$ cat config.mk
export PLATFORM = ihp-sg13g2
export DESIGN_NAME = cpu_seq_ctrl
export DESIGN_NICKNAME = d
export VERILOG_FILES = /design/src/rtl/cpu_seq_ctrl.sv
export SDC_FILE = /design/constraint.sdc
export NUM_CORES = 1
export LEC_CHECK = 0
export BUFFER_PORTS_ARGS = -buffer_cell sg13g2_buf_2
export CAP_MARGIN = 20
export CORE_MARGIN = 18
export CORE_UTILIZATION = 45
export CTS_BUF_LIST = sg13g2_buf_8
export DETAILED_ROUTE_END_ITERATION = 12
export PLACE_DENSITY = 0.79
export SYNTH_ARGS = -nofsm -noshare
export SYNTH_HDL_FRONTEND = slang
export SYNTH_SLANG_ARGS = --single-unit
$ cat constraint.sdc
create_clock -name clk -period 1 [get_ports clk]
set_clock_uncertainty 0.1 [all_clocks]
set_input_delay 0.2 -clock clk [delete_from_list [all_inputs] [get_ports clk]]
set_output_delay 0.2 -clock clk [all_outputs]
set_load 0.03 [all_outputs]
$ cat src/rtl/cpu_seq_ctrl.sv
// Multi-cycle FETCH/DECODE/EXEC/MEM/WB control sequencer for the RV32I core, with bounded memory waits.
// Optional feature macro: ILLEGAL_TRAP_EN (unknown opcodes trap instead of retiring as NOPs).

module cpu_seq_ctrl_chk (
    input  logic       clk,
    input  logic       rst,
    input  logic       instr_retired,
    input  logic       bus_err,
    input  logic       mem_we,
    input  logic       mem_req,
    input  logic       pc_write
);
    // Cycle-level safety properties of the sequencer outputs
    always @(posedge clk) begin
        if (!rst) begin
            assert (!(instr_retired && bus_err));
            assert (!mem_we || mem_req);
            assert (!(bus_err && pc_write));
        end
    end
endmodule

module cpu_seq_ctrl #(
    parameter int WIDTH       = 32,
    parameter int MEM_TIMEOUT = 16
) (
    input  logic             clk,
    input  logic             rst,
    input  logic [WIDTH-1:0] instruction,
    input  logic             mem_ready,
    input  logic             branch_taken,
    output logic             ir_write,
    output logic             pc_write,
    output logic             pc_src,
    output logic             mem_req,
    output logic             mem_we,
    output logic             mem_addr_sel,
    output logic             alu_src_b,
    output logic [2:0]       imm_sel,
    output logic             reg_write,
    output logic [1:0]       wb_sel,
    output logic [2:0]       state,
    output logic             instr_retired,
    output logic             bus_err,
    output logic             illegal_instr
);

    typedef enum logic [2:0] {
        S_FETCH  = 3'd0,
        S_DECODE = 3'd1,
        S_EXEC   = 3'd2,
        S_MEM    = 3'd3,
        S_WB     = 3'd4,
        S_TRAP   = 3'd5
    } state_t;

    localparam logic [6:0] OP_R      = 7'b0110011;
    localparam logic [6:0] OP_I      = 7'b0010011;
    localparam logic [6:0] OP_LOAD   = 7'b0000011;
    localparam logic [6:0] OP_STORE  = 7'b0100011;
    localparam logic [6:0] OP_BRANCH = 7'b1100011;
    localparam logic [6:0] OP_JAL    = 7'b1101111;
    localparam logic [6:0] OP_LUI    = 7'b0110111;

    localparam logic [2:0] IMM_I = 3'd0;
    localparam logic [2:0] IMM_S = 3'd1;
    localparam logic [2:0] IMM_B = 3'd2;
    localparam logic [2:0] IMM_U = 3'd3;
    localparam logic [2:0] IMM_J = 3'd4;

    localparam logic [1:0] WB_ALU = 2'd0;
    localparam logic [1:0] WB_MEM = 2'd1;
    localparam logic [1:0] WB_IMM = 2'd2;
    localparam logic [1:0] WB_PC4 = 2'd3;

    localparam logic [7:0] TO_LIMIT = 8'(MEM_TIMEOUT - 1);

    state_t      state_r;
    state_t      next_state_s;
    logic [6:0]  opcode_r;
    logic [7:0]  wait_cnt_r;
    logic        waiting_s;
    logic        abort_s;
    logic        known_s;
    logic        unused_s;

    function automatic logic op_known(input logic [6:0] op);
        logic k;
        case (op)
            OP_R, OP_I, OP_LOAD, OP_STORE, OP_BRANCH, OP_JAL, OP_LUI: k = 1'b1;
            default:                                                 k = 1'b0;
        endcase
        return k;
    endfunction

    function automatic logic [2:0] imm_fmt(input logic [6:0] op);
        logic [2:0] f;
        case (op)
            OP_I, OP_LOAD: f = IMM_I;
            OP_STORE:      f = IMM_S;
            OP_BRANCH:     f = IMM_B;
            OP_LUI:        f = IMM_U;
            OP_JAL:        f = IMM_J;
            default:       f = IMM_I;
        endcase
        return f;
    endfunction

    assign unused_s  = ^instruction[WIDTH-1:7];
    assign known_s   = op_known(opcode_r);
    assign waiting_s = (state_r == S_FETCH) || (state_r == S_MEM);
    // mem_ready on the limit cycle wins over the abort
    assign abort_s   = waiting_s && !mem_ready && (wait_cnt_r == TO_LIMIT);
    assign state     = state_r;

    // State register
    always_ff @(posedge clk or posedge rst) begin
        if (rst) begin
            state_r <= S_FETCH;
        end else begin
            state_r <= next_state_s;
        end
    end

    // Opcode capture on a completed fetch
    always_ff @(posedge clk or posedge rst) begin
        if (rst) begin
            opcode_r <= 7'd0;
        end else if ((state_r == S_FETCH) && mem_ready) begin
            opcode_r <= instruction[6:0];
        end else begin
            opcode_r <= opcode_r;
        end
    end

    // Memory wait counter; any exit from the wait (ready, abort, state change) clears it
    always_ff @(posedge clk or posedge rst) begin
        if (rst) begin
            wait_cnt_r <= 8'd0;
        end else if (waiting_s && !mem_ready && !abort_s) begin
            wait_cnt_r <= wait_cnt_r + 8'd1;
        end else begin
            wait_cnt_r <= 8'd0;
        end
    end

`ifdef ILLEGAL_TRAP_EN
    logic illegal_r;
    logic set_illegal_s;

    // Sticky illegal-opcode flag, cleared only by reset
    always_ff @(posedge clk or posedge rst) begin
        if (rst) begin
            illegal_r <= 1'b0;
        end else begin
            illegal_r <= illegal_r | set_illegal_s;
        end
    end

    assign illegal_instr = illegal_r;
`else
    assign illegal_instr = 1'b0;
`endif

    // Next-state and control decode
    always_comb begin
        next_state_s  = state_r;
        ir_write      = 1'b0;
        pc_write      = 1'b0;
        pc_src        = 1'b0;
        mem_req       = 1'b0;
        mem_we        = 1'b0;
        mem_addr_sel  = 1'b0;
        alu_src_b     = 1'b0;
        imm_sel       = imm_fmt(opcode_r);
        reg_write     = 1'b0;
        wb_sel        = WB_ALU;
        instr_retired = 1'b0;
        bus_err       = 1'b0;
`ifdef ILLEGAL_TRAP_EN
        set_illegal_s = 1'b0;
`endif
        case (state_r)
            S_FETCH: begin
                mem_req  = 1'b1;
                ir_write = mem_ready;
                if (mem_ready) begin
                    next_state_s = S_DECODE;
                end else if (abort_s) begin
                    bus_err      = 1'b1;
                    next_state_s = S_FETCH;
                end else begin
                    next_state_s = S_FETCH;
                end
            end
            S_DECODE: begin
                if (known_s) begin
                    next_state_s = S_EXEC;
                end else begin
`ifdef ILLEGAL_TRAP_EN
                    set_illegal_s = 1'b1;
                    next_state_s  = S_TRAP;
`else
                    pc_write      = 1'b1;
                    instr_retired = 1'b1;
                    next_state_s  = S_FETCH;
`endif
                end
            end
            S_EXEC: begin
                case (opcode_r)
                    OP_LOAD, OP_STORE: begin
                        alu_src_b    = 1'b1;
                        next_state_s = S_MEM;
                    end
                    OP_I, OP_LUI: begin
                        alu_src_b    = 1'b1;
                        next_state_s = S_WB;
                    end
                    OP_R: begin
                        next_state_s = S_WB;
                    end
                    OP_BRANCH: begin
                        pc_write      = 1'b1;
                        pc_src        = branch_taken;
                        instr_retired = 1'b1;
                        next_state_s  = S_FETCH;
                    end
                    OP_JAL: begin
                        pc_write      = 1'b1;
                        pc_src        = 1'b1;
                        reg_write     = 1'b1;
                        wb_sel        = WB_PC4;
                        instr_retired = 1'b1;
                        next_state_s  = S_FETCH;
                    end
                    default: begin
                        next_state_s = S_FETCH;
                    end
                endcase
            end
            S_MEM: begin
                mem_req      = 1'b1;
                mem_addr_sel = 1'b1;
                mem_we       = (opcode_r == OP_STORE);
                if (mem_ready) begin
                    if (opcode_r == OP_STORE) begin
                        pc_write      = 1'b1;
                        instr_retired = 1'b1;
                        next_state_s  = S_FETCH;
                    end else begin
                        next_state_s  = S_WB;
                    end
                end else if (abort_s) begin
                    bus_err      = 1'b1;
                    next_state_s = S_FETCH;
                end else begin
                    next_state_s = S_MEM;
                end
            end
            S_WB: begin
                reg_write     = 1'b1;
                pc_write      = 1'b1;
                instr_retired = 1'b1;
                next_state_s  = S_FETCH;
                case (opcode_r)
                    OP_LOAD: wb_sel = WB_MEM;
                    OP_LUI:  wb_sel = WB_IMM;
                    default: wb_sel = WB_ALU;
                endcase
            end
            S_TRAP: begin
                imm_sel = IMM_I;
`ifdef ILLEGAL_TRAP_EN
                next_state_s = S_TRAP;
`else
                next_state_s = S_FETCH;
`endif
            end
            default: begin
                next_state_s = S_FETCH;
            end
        endcase
    end

    cpu_seq_ctrl_chk u_chk (
        .clk           (clk),
        .rst           (rst),
        .instr_retired (instr_retired),
        .bus_err       (bus_err),
        .mem_we        (mem_we),
        .mem_req       (mem_req),
        .pc_write      (pc_write)
    );

endmodule

==> Word level (Yosys, flattened, before mapping) <==
Index checks and enable logic that the tools add are counted.
{ "classes": {"addsub": 1, "n_mul": 0, "div": 0, "order_cmp": 0, "eq_ne": 13, "n_shift": 0, "n_mux": 32, "n_bitwise": 0, "n_reduce_logical": 14} }
{ "ops": {"columns": ["op", "n"], "rows": [
  ["3-bit one-hot mux with 4 select lines", 2],
  ["7-bit by 6-bit == test with 1-bit output (second input constant)", 3],
  ["1-bit two-way mux", 17],
  ["7-bit == test (second input constant)", 2],
  ["3-bit two-way mux", 3],
  ["8-bit by 1-bit adder with 8-bit output (second input constant)", 1],
  ["8-bit by 4-bit == test with 1-bit output (second input constant)", 1],
  ["8-bit two-way mux", 1],
  ["2-bit one-hot mux with 2 select lines", 2],
  ["7-bit by 2-bit == test with 1-bit output (second input constant)", 1],
  ["7-bit by 5-bit == test with 1-bit output (second input constant)", 1],
  ["7-bit OR reduction", 1],
  ["3-bit by 2-bit == test with 1-bit output (second input constant)", 2],
  ["3-bit == test (second input constant)", 2],
  ["2-bit two-way mux", 3],
  ["3-bit one-hot mux with 2 select lines", 1],
  ["2-bit OR reduction", 3],
  ["1-bit logical AND", 4],
  ["1-bit one-hot mux with 2 select lines", 2],
  ["1-bit one-hot mux with 4 select lines", 1],
  ["4-bit OR reduction", 1],
  ["3-bit by 1-bit == test with 1-bit output (second input constant)", 1],
  ["3-bit logical NOT", 1],
  ["3-bit OR reduction", 1],
  ["2 further kinds", 3]
]} }
{ "totals": {"regBits": 18, "latchBits": 0, "ramBits": 0, "romBits": 0, "inputBits": 36, "out_inout_bits": 19, "word_cells": 63, "mem_count": 0} }

==> Depth between registers and ports, before layout <==
{ "logic_depth": {"word_depth": 7, "ltp_mapped": 7, "mapped_depth_nobuf": 5} }

==> Worst setup path after synthesis <==
OpenSTA, ideal clock, no wires.
{ "synth_timing": {"path_type": "register -> output", "start": "reg state_r[1] (netlist: state[1])", "end": "out pc_write", "arrival_time_ns": 1.268, "slack_ns": -0.568, "stages_incl_launch_ff": 7, "cell_sequence": "dfrbpq_1 nor2b_2 and2_1 and2_1 nand4_1 nand4_1 buf_1"} }
{ "synth_via": {"elab_chain_cells": 2, "word_cells_on_any_way": 5, "classes_between": "eq/ne (4); mux (1)"} }
{ "synth_lines": {"columns": ["item", "line_no", "text"], "rows": [
  ["start, declared", "78", "state_t state_r;"],
  ["start signal, assigned", "121", "state_r <= next_state_s;"],
  ["3-bit == test (tied with other cells)", null, null],
  ["1-bit one-hot mux with 4 select lines (*)", null, null],
  ["end, declared", "33", "output logic pc_write,"]
]} }
Every way passes the cells marked *; elsewhere a longest branch is shown, timed or not.

==> Final worst setup path <==
{ "layout_timing": {"start": "reg state_r[1] (netlist: state[1])", "end": "out instr_retired"} }
{ "layout_via": {"elab_chain_cells": 2, "word_cells_on_any_way": 5, "classes_between": "eq/ne (4); mux (1)"} }
{ "layout_lines": {"columns": ["item", "line_no", "text"], "rows": [
  ["3-bit == test (tied with other cells)", "183", "case (state_r)"],
  ["1-bit one-hot mux with 4 select lines (*)", "183", null],
  ["end, declared", "43", "output logic instr_retired,"]
]} }
Marks and branches as above.

==> flow_summary_export.csv <==
group,metric,value,unit
drt,ant_nets,0,
clock_tree,cts-root-buf,"sg13g2_buf_8",
critical_path,startpoint,"state[1]$_DFF_PP0_",
sta,max_fanout_violation_count,0,
power,vdd_drop_max,8690,µV
floorplanning,dieWidth,102,µm
sta,finalSetupViolCount,34,
placement,io_buffer_count,28,
sta,timing_max_transition_violations_final,0,
synthesis,postSynthCellCount,127,
drt,drc_violations,0,
critical_path,reg2reg_setup_slack,-0.17,ns
sta,setup_ws,-0.420,ns
clock_tree,clock_sink_count,18,
critical_path,critPathMaxFanout,4,
critical_path,worst-endpoint-arrival,1.12,ns
clock_tree,htreeDepth,2,
floorplanning,num_rows,17,
critical_path,worst_reg_to_reg_path_cell_count,9,
run_status,status,"finished with violations",
global_routing,total_congestion_overflow_after_global_routing,0,
global_routing,grt_first_pass_wirelength,8240,µm
critical_path,worstReg2RegStart,"state[1]$_DFF_PP0_",
drt,totalWireLength,6260,µm
sta,fmaxAchievable,704,MHz
synthesis,synthDistinctLibCells,30,
placement,gp_congestion,0.510,
drt,drt_first_iter_violations,103,
critical_path,r2r_end,"wait_cnt_r[6]$_DFF_PP0_",
global_routing,grt_max_degree,9,
critical_path,worstSetupEndpoint,"instr_retired",
synthesis,yosysWarningCount,1,
critical_path,startpoint_type,"flop",
clock_tree,holdBufCountCts,0,
clock_tree,tritoncts,"built",
drt,via_per_inst,6.11,
power,p_leak,85.9,nW
global_routing,grt_pass1_vias,1246,
global_routing,grt_usage,7.11,%
sta,final_min_period_over_clock_period,142,%
floorplanning,fp.dieArea,10500,µm²
power,power.density_cell_area,697,nW/µm²
finish,drive_gt1_share,44.0,%
finish,area.growth.synth_to_final,76.7,%
sta,rsz0062_at_grt,"true",
critical_path,data_required_time_at_the_worst_endpoint,0.70,ns
sta,finalHoldViolCount,0,
critical_path,path_delay_family,"simple AND/OR/NAND/NOR gates",
run,max_cap_violations,0,
floorplanning,top_level_ports,55,
drt,drt-wirelength-per-cell,26.8,µm
synthesis,syn-mean-instance-area,15.6,µm²
placement,dp_hpwl,3630,µm
critical_path,element_type_at_the_critical_path_end,"primary output",
finish,antenna-diode-count,0,
floorplanning,fp.coreArea,4230,µm²
hold_path,min_from,"instruction[5]",
synthesis,number_of_synthesized_register_bits,18,
sta,worst_slew_pin_slew,0.219,ns
synthesis,synthesis.area,1980,µm²
hold_path,hold_path.class,"in -> reg",
clock_tree,insertion_delay,0.14,ns
critical_path,critical_path_class,"reg -> out",
critical_path,cell_by_cell_trace_of_the_critical_path,"nor2b_2 > and2_2 > and2_2 > nand4_1 > nand4_1 > buf_2",
floorplanning,n_tap_cell,0,
synthesis,syn_nets,163,
sta,max-slew-margin-rel,91.3,%
critical_path,worst_path_max_delay_cell,"sg13g2_dfrbpq_2",
drt,num_vias,1429,
floorplanning,chip_height,102,µm
synthesis,synth-seq-area-share,44.6,%
clock_tree,clock_tree.buffer_depth,2,
sta,hold-worst-slack,0.124,ns
critical_path,worst-path-buf-inv,1,
run_status,failed_checks,"negative setup slack",
finish,layout.nets,269,
clock_tree,clk_transition_reported_paths,0.02,ns
critical_path,crit_path_max_incr_delay,0.20,ns
placement,minimum_setup_slack_after_placement,-0.211,ns
drt,first_pass_drt_iterations,4,
sta,minimum_period_implied_by_the_final_worst_setup_slack,1.42,ns
global_routing,initial_antenna_violation_count,0,
clock_tree,tritoncts.num_buffers,5,
critical_path,critical_path_depth,6,
floorplanning,floorplan.initialDensity,46.8,%
==> routing by layer <==
metal	wire length [µm]	track usage [%]
Metal2	3290	20.2
Metal3	2260	9.52
Metal4	709	0.233
Metal5	0	0
==> kinds of logic (layout without fill, tap and decap cells) <==
| family | Yosys count | in the layout | synth area share (%) |
|---|---|---|---|
| AOI/OAI and AO/OA | 9 | 9 | 4.40 |
| xor gates and xnor gates | 10 | 10 | 7.34 |
| buffers and inverters | 11 | 118 | 4.68 |
| DFF | 18 | 18 | 44.6 |
| muxes | 6 | 6 | 5.50 |
| other | 1 | 1 | 0.367 |
| and+or+nand+nor | 72 | 72 | 33.1 |
==> through the flow <==
stage	std cells	util (%)	instance area (µm²)	setup TNS, ns	power [mW]
final	234	82.7	3490	-6.62	2.44
after global placement	203	62.8	2650	-1.14	1.61
after CTS	220	74.4	3140	-4.01	2.30
after global routing	234	82.7	3490	-8.22	2.53
after floorplan	127	-	2070	-1.16	1.44
after detailed placement	203	62.8	2650	-1.54	1.63
==> layout by cell type (no fill, tap or decap), types with 2 or more instances in the layout <==
cell type and instances:
sg13g2_nand3_1 2, sg13g2_nor3_2 6, sg13g2_and2_2 3, sg13g2_dfrbpq_2 9, sg13g2_nor2b_2 2, sg13g2_o21ai_1 3
sg13g2_buf_8 24, sg13g2_buf_1 52, sg13g2_and4_2 2, sg13g2_nand2_2 5, sg13g2_nand3b_1 4, sg13g2_nand4_1 5
sg13g2_nor2_1 8, sg13g2_nand2b_1 4, sg13g2_nor4_2 2, sg13g2_buf_16 4, sg13g2_dfrbpq_1 9, sg13g2_a21oi_1 4
sg13g2_mux2_1 6, sg13g2_buf_4 2, sg13g2_buf_2 28, sg13g2_xor2_1 5, sg13g2_xnor2_1 5, sg13g2_nand2_1 12
sg13g2_inv_1 6, sg13g2_nor2_2 12
==> worst register-to-register path, delay by kind of cell, from the launching register on <==
kind / cells / stage delay, ns
flops: 1 / 0.19
simple gates: 3 / 0.23
xor+xnor: 1 / 0.10
buf+inv: 5 / 0.43
==> timing repair <==
action,in CTS,in global routing
endpoints found under the setup margin,22,33
hold endpoints to repair,0,0
pin swaps,17,14
gates resized for setup,49,28
setup buffers,10,16
==> power breakdown <==
| group | internal, mW | switching [mW] |
|---|---|---|
| logic | 0.354 | 0.361 |
| registers | 1.09 | 0.0496 |
| clock network | 0.377 | 0.204 |
==> sequential cells by signal, summed over array words and instances (netlist names) <==
register    count
opcode_r        7
state           3
wait_cnt_r      8
==> final cells by class <==
class / instances / area [µm²]
Timing Repair Buffer: 105 / 1290
Multi-Input combinational cell: 97 / 1130
Sequential cell: 18 / 898
Fill cell: 152 / 731
Clock buffer: 5 / 118
Inverter: 5 / 34.5
Clock inverter: 3 / 16.3
Tie cell: 1 / 7.26
==> worst min-delay path by stage <==
stage | end | depth (start not counted)
2_1_floorplan | wait_cnt_r[0]$_DFF_PP0_ | 1
3_3_place_gp | wait_cnt_r[0]$_DFF_PP0_ | 2
3_5_place_dp | wait_cnt_r[6]$_DFF_PP0_ | 2
4_1_cts | opcode_r[5]$_DFFE_PP0P_ | 3
5_1_grt | opcode_r[5]$_DFFE_PP0P_ | 3
6_report | opcode_r[5]$_DFFE_PP0P_ | 3
==> Yosys cell counts (all sizes together) <==
cell	number	area share [%]
o21ai	3	1.4
buf	6	3.3
xnor2	5	3.7
xor2	5	3.7
mux2	6	5.5
nor2	20	7.7
and4	2	1.5
nand3b	4	2.6
nand4	5	2.8
nand2b	5	2.6
or4	1	0.73
tielo	1	0.37
a21oi	5	2.3
or3	1	0.64
nand2	17	6.4
nor4	3	1.7
nor3	6	2.8
nor2b	2	1.1
or2	1	0.46
and2	3	1.4
dfrbpq	18	45
nand3	2	0.92
inv	5	1.4
a221oi	1	0.73
(Power assumes the default switching activity.)
